`src/rtl/mips_mc_control.sv`:
```
// Multicycle MIPS control unit: Moore FSM sequencing fetch, decode,
// execute, memory access and writeback for lw/sw/R-type/beq/addi/j.
// Optional macro MIPS_MC_IMM_LOGIC_EN adds andi/ori via state IMMLEX and
// the imm_zext output port.
//
// state  | meaning
// FETCH  | read instruction at PC into IR, PC <= PC + 4
// DECODE | read registers, precompute branch target into ALUOut
// MEMADR | compute lw/sw effective address
// MEMRD  | read data memory at ALUOut
// MEMWB  | write MDR into rt
// MEMWR  | write regB to data memory at ALUOut
// EXEC   | R-type ALU operation selected by funct
// ALUWB  | write ALUOut into rd
// BRANCH | compare regA/regB, load PC from ALUOut when equal
// ADDIEX | regA + sign-extended immediate
// ADDIWB | write ALUOut into rt
// JUMP   | load PC with jump target
// IMMLEX | regA AND/OR zero-extended immediate (optional)
module mips_mc_control #(
   parameter int ALU_W = 4,
   parameter int ST_W  = 4
) (
   input  logic             clk,
   input  logic             rst_n,
   input  logic [5:0]       opcode,
   input  logic [5:0]       funct,
   input  logic             zero,
   output logic [ALU_W-1:0] alu_control,
   output logic             alu_src_a,
   output logic [1:0]       alu_src_b,
   output logic [1:0]       pc_src,
   output logic             pc_en,
   output logic             i_or_d,
   output logic             mem_write,
   output logic             ir_write,
   output logic             reg_write,
   output logic             reg_dst,
   output logic             mem_to_reg,
   output logic             illegal_op,
   output logic [ST_W-1:0]  estado
`ifdef MIPS_MC_IMM_LOGIC_EN
   ,
   output logic             imm_zext
`endif
);

   typedef enum logic [ST_W-1:0] {
      FETCH  = ST_W'(0),
      DECODE = ST_W'(1),
      MEMADR = ST_W'(2),
      MEMRD  = ST_W'(3),
      MEMWB  = ST_W'(4),
      MEMWR  = ST_W'(5),
      EXEC   = ST_W'(6),
      ALUWB  = ST_W'(7),
      BRANCH = ST_W'(8),
      ADDIEX = ST_W'(9),
      ADDIWB = ST_W'(10),
      JUMP   = ST_W'(11),
      IMMLEX = ST_W'(12)
   } state_e;

   localparam logic [ALU_W-1:0] ALU_AND = ALU_W'(4'b0000);
   localparam logic [ALU_W-1:0] ALU_OR  = ALU_W'(4'b0001);
   localparam logic [ALU_W-1:0] ALU_ADD = ALU_W'(4'b0010);
   localparam logic [ALU_W-1:0] ALU_SUB = ALU_W'(4'b0110);
   localparam logic [ALU_W-1:0] ALU_SLT = ALU_W'(4'b0111);
   localparam logic [ALU_W-1:0] ALU_NOR = ALU_W'(4'b1100);

   localparam logic [5:0] OP_RTYPE = 6'b000000;
   localparam logic [5:0] OP_LW    = 6'b100011;
   localparam logic [5:0] OP_SW    = 6'b101011;
   localparam logic [5:0] OP_BEQ   = 6'b000100;
   localparam logic [5:0] OP_ADDI  = 6'b001000;
   localparam logic [5:0] OP_J     = 6'b000010;
   localparam logic [5:0] OP_ANDI  = 6'b001100;
   localparam logic [5:0] OP_ORI   = 6'b001101;

   state_e           state_q, state_d, state_eff;
   logic             illegal_q, illegal_d;
   logic             funct_ok;
   logic [ALU_W-1:0] funct_alu;
   logic             pc_write, branch;
   logic             ir_write_c, mem_write_c, reg_write_c;
   logic             imm_zext_c;

   // R-type funct decode: legality (used in DECODE) and ALU op (used in EXEC)
   always_comb begin
      funct_ok  = 1'b1;
      funct_alu = ALU_ADD;
      case (funct)
         6'b100000: funct_alu = ALU_ADD;
         6'b100010: funct_alu = ALU_SUB;
         6'b100100: funct_alu = ALU_AND;
         6'b100101: funct_alu = ALU_OR;
         6'b101010: funct_alu = ALU_SLT;
         6'b100111: funct_alu = ALU_NOR;
         default:   funct_ok  = 1'b0;
      endcase
   end

   // Next-state and Moore outputs; reset presents FETCH outputs with enables off
   always_comb begin
      state_eff   = rst_n ? state_q : FETCH;
      state_d     = FETCH;
      illegal_d   = illegal_q;
      alu_control = ALU_ADD;
      alu_src_a   = 1'b0;
      alu_src_b   = 2'b00;
      pc_src      = 2'b00;
      pc_write    = 1'b0;
      branch      = 1'b0;
      i_or_d      = 1'b0;
      mem_write_c = 1'b0;
      ir_write_c  = 1'b0;
      reg_write_c = 1'b0;
      reg_dst     = 1'b0;
      mem_to_reg  = 1'b0;
      imm_zext_c  = 1'b0;
      case (state_eff)
         FETCH: begin
            ir_write_c = 1'b1;
            pc_write   = 1'b1;
            alu_src_b  = 2'b01;
            state_d    = DECODE;
         end
         DECODE: begin
            alu_src_b = 2'b11;
            case (opcode)
               OP_LW, OP_SW: state_d = MEMADR;
               OP_BEQ:       state_d = BRANCH;
               OP_ADDI:      state_d = ADDIEX;
               OP_J:         state_d = JUMP;
               OP_RTYPE: begin
                  if (funct_ok) state_d = EXEC;
                  else          illegal_d = 1'b1;
               end
`ifdef MIPS_MC_IMM_LOGIC_EN
               OP_ANDI, OP_ORI: state_d = IMMLEX;
`endif
               default: illegal_d = 1'b1;
            endcase
         end
         MEMADR: begin
            alu_src_a = 1'b1;
            alu_src_b = 2'b10;
            state_d   = (opcode == OP_LW) ? MEMRD : MEMWR;
         end
         MEMRD: begin
            i_or_d  = 1'b1;
            state_d = MEMWB;
         end
         MEMWB: begin
            reg_write_c = 1'b1;
            mem_to_reg  = 1'b1;
         end
         MEMWR: begin
            i_or_d      = 1'b1;
            mem_write_c = 1'b1;
         end
         EXEC: begin
            alu_src_a   = 1'b1;
            alu_control = funct_alu;
            state_d     = ALUWB;
         end
         ALUWB: begin
            reg_write_c = 1'b1;
            reg_dst     = 1'b1;
         end
         BRANCH: begin
            alu_src_a   = 1'b1;
            alu_control = ALU_SUB;
            pc_src      = 2'b01;
            branch      = 1'b1;
         end
         ADDIEX: begin
            alu_src_a = 1'b1;
            alu_src_b = 2'b10;
            state_d   = ADDIWB;
         end
         ADDIWB: reg_write_c = 1'b1;
         JUMP: begin
            pc_src   = 2'b10;
            pc_write = 1'b1;
         end
`ifdef MIPS_MC_IMM_LOGIC_EN
         IMMLEX: begin
            alu_src_a   = 1'b1;
            alu_src_b   = 2'b10;
            alu_control = (opcode == OP_ANDI) ? ALU_AND : ALU_OR;
            imm_zext_c  = 1'b1;
            state_d     = ADDIWB;
         end
`endif
         default: state_d = FETCH;
      endcase
      pc_en      = rst_n & (pc_write | (branch & zero));
      ir_write   = rst_n & ir_write_c;
      mem_write  = rst_n & mem_write_c;
      reg_write  = rst_n & reg_write_c;
   end

   // State and sticky illegal flag, synchronous active-low reset
   always_ff @(posedge clk) begin
      if (!rst_n) begin
         state_q   <= FETCH;
         illegal_q <= 1'b0;
      end else begin
         state_q   <= state_d;
         illegal_q <= illegal_d;
      end
   end

   assign illegal_op = illegal_q;
   assign estado     = state_q;
`ifdef MIPS_MC_IMM_LOGIC_EN
   assign imm_zext   = imm_zext_c;
`else
   logic unused_imm;
   assign unused_imm = imm_zext_c;
`endif

endmodule

```
`config.mk`:
```
export PLATFORM = ihp-sg13g2
export DESIGN_NAME = mips_mc_control
export DESIGN_NICKNAME = d
export VERILOG_FILES = /design/src/rtl/mips_mc_control.sv
export SDC_FILE = /design/constraint.sdc
export NUM_CORES = 1
export LEC_CHECK = 0
export ABC_AREA = 1
export BUFFER_PORTS_ARGS = -buffer_cell sg13g2_buf_2
export CAP_MARGIN = 20
export CORE_AREA = 22 22 85 88
export CTS_CLUSTER_DIAMETER = 60
export DETAILED_ROUTE_END_ITERATION = 10
export DIE_AREA = 0 0 107 110
export SLEW_MARGIN = 30
export SYNTH_ARGS = -nofsm -noshare
export SYNTH_HDL_FRONTEND = slang
export SYNTH_SLANG_ARGS = --single-unit
export TNS_END_PERCENT = 5
```
`constraint.sdc`:
```
create_clock -name clk -period 3 [get_ports clk]
set_clock_uncertainty 0.15 [all_clocks]
set_input_delay 0.3 -clock clk [delete_from_list [all_inputs] [get_ports clk]]
set_output_delay 0.3 -clock clk [all_outputs]
set_load 0.05 [all_outputs]
```
* Word level (Yosys, flattened, before mapping)
Cells that the tools add are included.
** Storage, ports and cells
- Register bits after elaboration :: 5
- Input bits :: 15
- ROM bits :: 0
- Logic and storage cells :: 64
- Output and inout bits :: 21
- Memories :: 0
- Latch bits :: 0
- RAM bits :: 0
** Operators by class
- Reduce and logical (&&, ||, !) cells :: 11
- Magnitude comparators :: 0
- Add/subtract/negate cells :: 0
- Bitwise operators :: 7
- Equal/unequal tests :: 23
- Shifts and indexed selects :: 0
- Mux-type cells :: 21
- $mul :: 0
- Div/mod/pow operators :: 0
** Operators by type and width (count)
- 6-bit equality test (second input constant) :: 8
- 4-bit case mux with 5 select lines :: 2
- 4-bit case mux with 6 select lines :: 1
- 4-bit by 3-bit equality test with 1-bit output (second input constant) :: 4
- 4-bit equality test (second input constant) :: 4
- 1-bit two-way mux :: 11
- 4-bit by 2-bit equality test with 1-bit output (second input constant) :: 2
- 4-bit case mux with 2 select lines :: 1
- 2-bit OR reduction :: 4
- 6-bit by 2-bit equality test with 1-bit output (second input constant) :: 1
- 6-bit by 3-bit equality test with 1-bit output (second input constant) :: 1
- 6-bit by 4-bit equality test with 1-bit output (second input constant) :: 1
- 6-bit zero test :: 1
- 3-bit two-way mux :: 2
- 2-bit case mux with 3 select lines :: 1
- 6-bit OR reduction :: 1
- 1-bit bitwise AND :: 5
- 5-bit OR reduction :: 1
- 4-bit by 1-bit equality test with 1-bit output (second input constant) :: 1
- 4-bit zero test :: 1
- 4-bit two-way mux :: 1
- 2-bit case mux with 2 select lines :: 1
- 4-bit OR reduction :: 1
- 3-bit AND reduction :: 1
- 5 further kinds :: 5

* Longest topological paths before layout
Gate-level depths: netlist (run 1).
- Word-level depth :: 6
- Gate-level depth with buffers :: 8
- Mapped depth without buffers :: 8

* Least setup slack after synthesis (run 1)
OpenSTA, ideal clock, no wires.
- Path type :: reg-to-output
- Start point :: register state_q[3] (netlist: estado[3])
- End point :: output alu_control[2]
- Stages on the path, launching flop included :: 7
- Data required time :: 2550 ps
- Path slack :: 1096 ps
- Data arrival time :: 1454 ps
- Buffers on the path :: 0
- Cell sequence :: dfrbpq_1 > inv_1 > nor3_1 > inv_1 > nor2_1 > nor2_1 > a21oi_1
** On the way
- Word-level cells in the longest chain between the ends :: 3
- Elaborated cells between the ends (all ways) :: 4
- Classes of those cells :: eq/ne (2); mux (2)
** Ends and longest elaborated chain
- start, declared :: line 80 : state_e state_q, state_d, state_eff;
- start signal, assigned :: line 210 : state_q <= state_d;
- 4-bit two-way mux (*) :: line 105 : state_eff = rst_n ? state_q : FETCH;
- 4-bit equality test / 4-bit by 3-bit equality test with 1-bit output (equally long branches) :: line 121 : case (state_eff)
- 4-bit case mux with 2 select lines (*) :: line 121
- end, declared :: line 29 : output logic [ALU_W-1:0] alu_control,
Every way passes the cells marked *; elsewhere a longest branch is shown, timed or not.

* Final worst setup path (run 1)
- Start point :: register state_q[2] (netlist: estado[2])
- End point :: output pc_en
** On the way
- Word-level cells in the longest chain between the ends :: 6
- Elaborated cells between the ends (all ways) :: 10
- Classes of those cells :: eq/ne (2); mux (3); bitwise (3); reduce/logical (2)
** Ends and longest elaborated chain
- 4-bit two-way mux (*) :: line 105
- 4-bit equality test / 4-bit zero test (equally long branches) :: line 121
- 2-bit OR reduction (no line) / 1-bit two-way mux (equally long branches)
- 1-bit two-way mux / 1-bit bitwise AND (equally long branches) :: line 121, 198
- 1-bit bitwise OR (*) :: line 198 : pc_en = rst_n & (pc_write | (branch & zero));
- 1-bit bitwise AND (*) :: line 198
- end, declared :: line 33 : output logic pc_en,
Marks and branches as above.

==> impl_metrics.csv, run 1 <==
group,metric,value,unit
run_status,status,"complete, no violations",
floorplan,num_tap_cells,0,
worst_setup_path,cp_max_fo,5,
worst_setup_path,end_kind,"output port",
floorplan,dieArea,11800,µm²
timing,fin_tns_setup,0,ns
cts,htreeDepth,1,
detailed_routing,drt_pass1_iterations,4,
synth,yosys.area.top_type,"dfrbpq_1",
synth,ys_warn_count,1,
cts,clkLatencyLatePin,0.14,ns
synth,synthFlopType,"dfrbpq_1",
run,maxCapViolations,0,
synth,ys_types,21,
synth,ys_seq_area_share,22.0,%
timing,fin_crit_sh,54.6,%
timing,drv_fanout,0,
grt,grt_pass1_vias,817,
synth,ys_top_cells_by_count,"23 x inv_1, 18 x nor2_1, 16 x nand2_1",
cts,hold_buffers,0,
floorplan,dieWidth,107,µm
grt,antenna_found_initial,0,
hold_path,hold_class,"reg -> reg",
final_layout,antennaDiodeCount,0,
cts,cts_tree,"built",
synth,ys_ff_latch,5,
cts,clock_sink_count,5,
synth,syn_inst,110,
synth,synth.cell_area,1110,µm²
synth,post-synth-top-area-fraction,22.0,%
synth,yosysMostFrequentCell,"inv_1",
detailed_routing,drc,0,
worst_setup_path,worstPathRequired,2.55,ns
grt,grt_usage,3.60,%
worst_setup_path,critPathKind,"reg -> out",
place,routabilityCongestion,0.550,
cts,cts_buffers,3,
floorplan,ios,36,
place,dp_cells,149,
detailed_routing,vias_per_cell,5.20,
pwr,p_per_area,113,nW/µm²
grt,grt_pass1_wl,4.78,mm
cts,cts-resized-gates,0,
timing,fmax,611,MHz
pwr,vdd_drop_max,573,µV
timing,tightest_slew,0.284,ns
floorplan,core,4040,µm²
place,place_area,1460,µm²
synth,ys_top_cells_by_area,"dfrbpq_1 22%, nor2_1 12%, inv_1 11%, nand2_1 10%, a21oi_1 8.2%",
worst_setup_path,worstPathArrival,1.19,ns
pwr,power_leakage,161,nW
floorplan,die_y,110,µm
timing,setup_viol,0,
grt,grt_start_max_net_pins,8,
cts,cts.reportedPaths.clkPinSlew,0.04,ns
timing,hold_viol,0,
cts,cts_buffer_depth,2,
detailed_routing,drtIter0Drc,44,
place,port_buffers,35,
detailed_routing,wl,3.03,mm
timing,fin_crit,1.64,ns
floorplan,start_util,27.5,%
timing,slew_headroom,88.7,%
final_layout,nets,169,
grt,grt_remaining_overflow,0,
synth,synth_area_per_cell,10.1,µm²
final_layout,final_layout_size_suffix_gt1_share,30.7,%
cts,postCtsSetupBuffers,0,
cts,cts_root_buf,"buf_2",
final_layout,area_delta_synth_final,34.1,%
final_layout,final_cell_area,1490,µm²
detailed_routing,wl_per_cell,19.8,µm
final_layout,layout.cells.non_filler,153,
worst_setup_path,critPathLaunchType,"flip-flop",
floorplan,rows,17,
place,dp_hpwl,2.72,mm
detailed_routing,vias,796,
timing,rsz0062_at_grt,"false",
timing,slew_violations,0,
detailed_routing,ant_nets,0,
## where the power goes
group,internal (mW),switching [mW],total [mW]
Sequential,0.0926,0.00115,0.0938
Clock,0.0206,0.0155,0.0362
Combinational,0.0136,0.0256,0.0392
Total,0.127,0.0422,0.169
## routing by layer
layer / vias up / track usage (%) / wire length, µm
Metal5: - / 0 / 0
Metal4: 0 / 0 / 3
Metal3: 2 / 5.76 / 1490
Metal2: 359 / 8.99 / 1540
Metal1: 435 / - / -
## logic make-up after synthesis
logic type,after synthesis,synth area share [%]
AND/OR/NAND/NOR,62,49.6
flip-flops,5,22.0
AO/OA/AOI/OAI,18,15.5
buffers and inverters,24,12.2
other,1,0.653
## cells in the final DEF, fill, tap and decap left out
cell type  synthesis  routed
a221oi_1           1       1
buf_2              0      38
nand4_1            2       2
inv_4              1       1
nand3b_1           2       2
inv_1             23      24
nor2_1            18      18
nand2b_1           2       2
dfrbpq_1           5       5
nor2_2             2       2
and3_1             1       1
nor3_1             5       5
tiehi              1       5
nor2b_1            1       1
and2_1             1       1
nand3_1            6       6
o21ai_1            6       6
a21o_1             1       1
nor3_2             4       4
nand2_1           16      16
a21oi_1           10      10
nand2_2            2       2
## cell type report
type                       count  area (µm²)
clock buffer                   3        27.2
tie                            5        36.3
fill                         293        2550
inverter                      24         136
multi-input combinational     80         724
timing repair buffer          35         318
sequential                     5         245
clock inverter                 1        5.44
## final timing paths
kind                                         startpoint                 endpoint  slack, ns  depth (start not counted)
worst max-delay path               estado[2]$_SDFF_PN0_                    pc_en       1.36                          6
worst min-delay path            illegal_op$_SDFFE_PN0P_  illegal_op$_SDFFE_PN0P_       0.15                          2
worst max register to register     estado[2]$_SDFF_PN0_  illegal_op$_SDFFE_PN0P_       1.82                          5
worst min register to register  illegal_op$_SDFFE_PN0P_  illegal_op$_SDFFE_PN0P_       0.15                          2
## per-stage QoR
stage / hold WS [ns] / power [mW] / util (%) / setup slack (ns)
2_1_floorplan: 0.237 / 0.118 / - / 1.10
3_3_place_gp: 0.159 / 0.133 / 36.1 / 1.47
3_5_place_dp: 0.157 / 0.134 / 36.1 / 1.42
4_1_cts: 0.166 / 0.171 / 36.9 / 1.38
5_1_grt: 0.185 / 0.177 / 36.9 / 1.24
6_report: 0.154 / 0.169 / 36.9 / 1.36
## sequential cells by signal (all words and copies together), names as in the netlist
signal,count
estado,4
illegal_op,1
## worst max-delay path: stages, from the launching register on
cell      delay, ns
dfrbpq_1       0.20
o21ai_1        0.26
inv_1          0.16
nor2_1         0.13
nor2_1         0.07
a21oi_1        0.07
buf_2          0.15
No activity file was read; power rests on OpenSTA's default activity.
==> inputs of run 2 (changes only) <==
Settings changed: ABC_AREA 1 to 0.
Clock period 3 ns to 1.6 ns, I/O delays scaled along.
==> impl_metrics.csv, run 2 <==
group,metric,value,unit
timing,fin_crit_sh,92.2,%
final_layout,area_delta_synth_final,30.4,%
cts,cts.reportedPaths.clkPinSlew,0.04,ns
synth,synth.cell_area,1180,µm²
pwr,p_total,0.335,mW
grt,grt_remaining_overflow,0,
detailed_routing,vias_per_cell,5.48,
timing,slew_headroom,92.8,%
timing,slew_violations,0,
detailed_routing,drt_pass1_iterations,4,
final_layout,final_common_cell,"buf_2",
final_layout,final_layout_size_suffix_gt1_share,33.3,%
final_layout,final_cell_mix,"39 x buf_2, 13 x nor2_1, 9 x nor2b_1, 9 x a21oi_1, 6 x inv_1",
floorplan,rows,17,
detailed_routing,wl_metal4,12,µm
synth,synth_xor_area_share,4.94,%
synth,ys_seq_area_share,20.8,%
timing,fin_tns_setup,0,ns
floorplan,start_util,29.1,%
worst_setup_path,end_kind,"output port",
detailed_routing,vias,773,
place,routabilityCongestion,0.510,
synth,ys_top_cells_by_count,"13 x nor2_1, 9 x a21oi_1, 9 x nor2b_1",
timing,drv_fanout,0,
timing,fmax,678,MHz
worst_setup_path,critPathLaunchType,"flip-flop",
place,dp_hpwl,2.76,mm
grt,antenna_found_initial,0,
cts,clock_sink_count,5,
detailed_routing,wl,3.18,mm
synth,yosysMostFrequentCell,"nor2_1",
synth,synthFlopType,"dfrbpq_1",
timing,setup_viol,0,
timing,hold_viol,0,
detailed_routing,drc,0,
worst_setup_path,cp_max_fo,7,
final_layout,fillers,287,
worst_setup_path,cp_num_buf_inv,2,
worst_setup_path,worstPathRequired,1.29,ns
synth,synth_compound_area_share,16.0,%
pwr,power_leakage,160,nW
cts,cts_root_buf,"buf_2",
cts,cts_buffer_depth,2,
synth,synth_mux_area_share,1.54,%
worst_setup_path,r2r_start,"estado[0]$_SDFF_PN0_",
final_layout,largest_reg_flops,4,
run_status,status,"complete, no violations",
synth,post-synth-top-area-fraction,20.8,%
synth,post_synth_and_or_nand_nor_area_fraction,47.4,%
worst_setup_path,rr_worst_depth,6,
synth,ys_ff_latch,5,
timing,tightest_slew,0.181,ns
floorplan,dieArea,11800,µm²
worst_setup_path,r2r-end,"illegal_op$_SDFFE_PN0P_",
floorplan,core,4040,µm²
synth,syn_inst,97,
cts,cts_buffers,3,
worst_setup_path,critical-path-top-delay-family,"buffers and inverters",
synth,ys_top_cells_by_area,"dfrbpq_1 21%, nor2_1 8.0%, a21oi_1 6.9%, nor2b_1 6.9%, buf_16 3.9%",
floorplan,num_tap_cells,0,
detailed_routing,ant_nets,0,
hold_path,hold_start,"rst_n",
floorplan,ios,36,
cts,htreeDepth,1,
floorplan,die_y,110,µm
synth,ys_warn_count,1,
worst_setup_path,worstPathArrival,1.16,ns
worst_setup_path,cp_cell_sequence,"buf_1 -> nand2b_1 -> o21ai_1 -> a22oi_1 -> nor2_1 -> buf_2",
hold_path,hold_depth,2,
worst_setup_path,critPathKind,"reg -> out",
cts,cts_tree,"built",
grt,grt_pass1_vias,786,
detailed_routing,wl_per_cell,22.5,µm
worst_setup_path,slowest_delay,0.26,ns
grt,grt_pass1_wl,4.80,mm
detailed_routing,drtIter0Drc,55,
pwr,vdd_drop_max,895,µV
detailed_routing,metal3_length,1.35,mm
run,maxCapViolations,0,
worst_setup_path,crit_slowest_cell,"dfrbpq_1",
hold_path,hold_class,"in -> reg",
detailed_routing,wl_metal2,1.81,mm
hold_path,hold-path-endpoint,"estado[0]$_SDFF_PN0_",
floorplan,dieWidth,107,µm
final_layout,nets,157,
worst_setup_path,ff2ff_setup_slack,0.27,ns
final_layout,antennaDiodeCount,0,
pwr,p_per_area,218,nW/µm²
cts,clkLatencyLatePin,0.14,ns
timing,rsz0062_at_grt,"false",
place,port_buffers,35,
synth,synth_area_per_cell,12.1,µm²
synth,yosys.area.top_type,"dfrbpq_1",
timing,fin_crit,1.47,ns
synth,ys_types,32,
timing,whs,0.0792,ns
grt,grt_start_max_net_pins,9,
synth,synth_comb_area_leader,"simple AND/OR/NAND/NOR gates",
grt,grt_usage,3.67,%
[run 2: worst max path at each step]
stage / start / to / slack (ns) / depth (start not counted)
6_report: estado[0]$_SDFF_PN0_ / reg_write / 0.13 / 6
4_1_cts: estado[3]$_SDFF_PN0_ / reg_write / 0.08 / 7
3_5_place_dp: estado[3]$_SDFF_PN0_ / reg_write / 0.25 / 7
2_1_floorplan: estado[3]$_SDFF_PN0_ / alu_control[2] / 0.07 / 4
5_1_grt: estado[0]$_SDFF_PN0_ / reg_write / 0.01 / 6
3_3_place_gp: estado[3]$_SDFF_PN0_ / reg_write / 0.29 / 7
[run 2: logic make-up after synthesis]
family | Yosys count
AO/OA/AOI/OAI | 19
XOR/XNOR | 4
buffers and inverters | 9
flip-flops | 5
multiplexers | 1
other | 1
AND/OR/NAND/NOR | 58
[run 2: stage by stage]
stage / area (µm²) / worst slack [ns] / cells / utilization (%)
after floorplan: 1220 / 0.0683 / 101 / -
after global placement: 1500 / 0.286 / 137 / 37.1
after detailed placement: 1500 / 0.246 / 137 / 37.1
after CTS: 1530 / 0.0800 / 141 / 37.9
after global routing: 1530 / 0.0127 / 141 / 37.9
final: 1530 / 0.126 / 141 / 37.9
[run 2: timing repair]
action,in CTS,in global routing
gates resized for setup,0,1
hold buffers,0,0
setup buffers,0,0
endpoints found under the setup margin,0,1
[run 2: final cells by class]
| cell class | instances | area (µm²) | share of cell area, % |
|---|---|---|---|
| inverters | 5 | 27.2 | 1.78 |
| repair buffers | 40 | 356 | 23.2 |
| multi-input cells | 82 | 835 | 54.4 |
| flip-flops and latches | 5 | 247 | 16.1 |
| tie cells | 5 | 36.3 | 2.37 |
| clock inverters | 1 | 5.44 | 0.355 |
| clock buffers | 3 | 27.2 | 1.78 |
[run 2: power by group]
group | internal (mW) | total (mW) | switching [mW]
Clock | 0.0386 | 0.0697 | 0.0309
Sequential | 0.174 | 0.177 | 0.00316
Combinational | 0.0342 | 0.0883 | 0.0541
[run 2: metal layers]
metal   global-route usage [%]  up-vias  share of wire [%]
Metal1                       -      424                  -
Metal2                    9.68      345                 57
Metal3                    5.45        4                 43
Metal4                       0        0               0.38
Metal5                       0        -                  0
==> inputs of run 3 (changes only) <==
Settings changed: BUFFER_PORTS_ARGS -buffer_cell sg13g2_buf_2 to default, DONT_BUFFER_PORTS from default to 1, HOLD_SLACK_MARGIN from default to 0.02.
==> impl_metrics.csv, run 3 (same netlist as run 2, synthesis figures left out) <==
group,metric,value,unit
run_status,status,"complete, no violations",
cts,cts_buffers,3,
detailed_routing,drc,0,
place,dp_cells,121,
final_layout,largest_reg_flops,4,
detailed_routing,ant_nets,0,
cts,htreeDepth,1,
cts,postCtsSetupBuffers,0,
cts,clkLatencyLatePin,0.14,ns
worst_setup_path,end_kind,"output port",
pwr,p_per_area,220,nW/µm²
grt,grt_pass1_vias,770,
worst_setup_path,cp_max_fo,5,
hold_path,hold_class,"in -> reg",
timing,hold_viol,0,
worst_setup_path,worstPathArrival,1.14,ns
grt,grt_start_max_net_pins,9,
worst_setup_path,critPathKind,"reg -> out",
detailed_routing,drt_pass1_iterations,4,
cts,cts.reportedPaths.clkPinSlew,0.04,ns
detailed_routing,metal3_length,1.38,mm
grt,grt_pass1_wl,4.99,mm
floorplan,die_y,110,µm
timing,tightest_slew,0.236,ns
detailed_routing,top_layer,"Metal4",
floorplan,dieWidth,107,µm
timing,rsz0062_at_grt,"false",
floorplan,rows,17,
detailed_routing,drtIter0Drc,84,
final_layout,nets,143,
timing,drv_fanout,0,
detailed_routing,wl_metal4,36,µm
detailed_routing,vias,748,
final_layout,final_layout_size_suffix_gt1_share,18.1,%
timing,fmax,691,MHz
timing,setup_viol,0,
worst_setup_path,critPathLaunchType,"flip-flop",
place,dp_hpwl,2.79,mm
final_layout,antennaDiodeCount,0,
pwr,vdd_drop_max,1250,µV
grt,antenna_found_initial,0,
timing,slew_headroom,90.6,%
final_layout,layout.cells.non_filler,127,
timing,fin_crit,1.45,ns
detailed_routing,wl,3.25,mm
final_layout,area_delta_synth_final,23.8,%
grt,grt_remaining_overflow,0,
floorplan,core,4040,µm²
floorplan,ios,36,
run,maxCapViolations,0,
worst_setup_path,worstPathRequired,1.29,ns
floorplan,start_util,29.1,%
cts,cts_tree,"built",
final_layout,final_common_cell,"nor2_1",
timing,fin_crit_sh,90.5,%
detailed_routing,vias_per_cell,5.89,
cts,cts_buffer_depth,2,
final_layout,final_cell_mix,"13 x nor2_1, 12 x buf_1, 11 x buf_2, 9 x nor2b_1, 9 x a21oi_1",
grt,grt_usage,3.87,%
detailed_routing,wl_metal2,1.84,mm
detailed_routing,wl_per_cell,25.6,µm
floorplan,num_tap_cells,0,
cts,clock_sink_count,5,
timing,fin_tns_setup,0,ns
pwr,power_leakage,164,nW
floorplan,dieArea,11800,µm²
place,routabilityCongestion,0.513,
place,port_buffers,0,
cts,cts_root_buf,"buf_2",
timing,slew_violations,0,
-- run 3: cell count changes in the layout (fill, tap and decap cells not counted) --
| cell | previous run | this run |
|---|---|---|
| dlygate4sd3_1 | 0 | 2 |
| buf_4 | 0 | 1 |
| buf_2 | 39 | 11 |
| buf_1 | 4 | 12 |
| buf_8 | 0 | 3 |
-- run 3: through the flow --
step	total power, mW	utilization, %	setup WS [ns]	area, µm²	hold slack [ns]
finish	0.320	36.0	0.152	1460	0.0203
global route	0.334	36.0	0.0662	1460	0.0221
CTS	0.322	36.0	0.146	1460	0.0235
detailed placement	0.248	34.4	0.313	1390	0.108
global placement	0.247	34.4	0.342	1390	0.107
floorplan	0.233	-	0.0683	1220	0.100
-- run 3: worst paths after layout --
check / from / endpoint / slack (ns) / cells after the start
min reg2reg: estado[0]$_SDFF_PN0_ / estado[0]$_SDFF_PN0_ / 0.23 / 3
max: estado[2]$_SDFF_PN0_ / alu_control[3] / 0.15 / 5
min: rst_n / estado[2]$_SDFF_PN0_ / 0.02 / 2
max reg2reg: estado[1]$_SDFF_PN0_ / estado[1]$_SDFF_PN0_ / 0.34 / 7
-- run 3: per-layer routing --
metal / global-route usage, % / up-vias
Metal5: 0 / -
Metal4: 0 / 0
Metal3: 5.83 / 8
Metal2: 10.1 / 343
Metal1: - / 397
-- run 3: report_power, final --
part | total, mW | switching [mW] | internal [mW]
combinational | 0.0706 | 0.0428 | 0.0279
clock | 0.0707 | 0.0319 | 0.0386
sequential | 0.179 | 0.00471 | 0.174
-- run 3: repair_timing --
item	4_1_cts	5_1_grt
gates resized for setup	0	0
endpoints found under the hold margin	2	0
hold buffers	2	0
-- run 3: critical path: stages, from the launching register on --
cell and delay (ns):
dfrbpq_2 0.27, nand2_1 0.17, or3_1 0.19, nor2b_1 0.10, and3_1 0.17, buf_8 0.10
-- run 3: cell type report --
type / instances / area, µm²
Sequential cell: 5 / 247
Timing Repair Buffer: 26 / 278
Tie cell: 5 / 36.3
Inverter: 5 / 27.2
Clock inverter: 1 / 5.44
Multi-Input combinational cell: 82 / 835
Clock buffer: 3 / 27.2
Fill cell: 286 / 2590
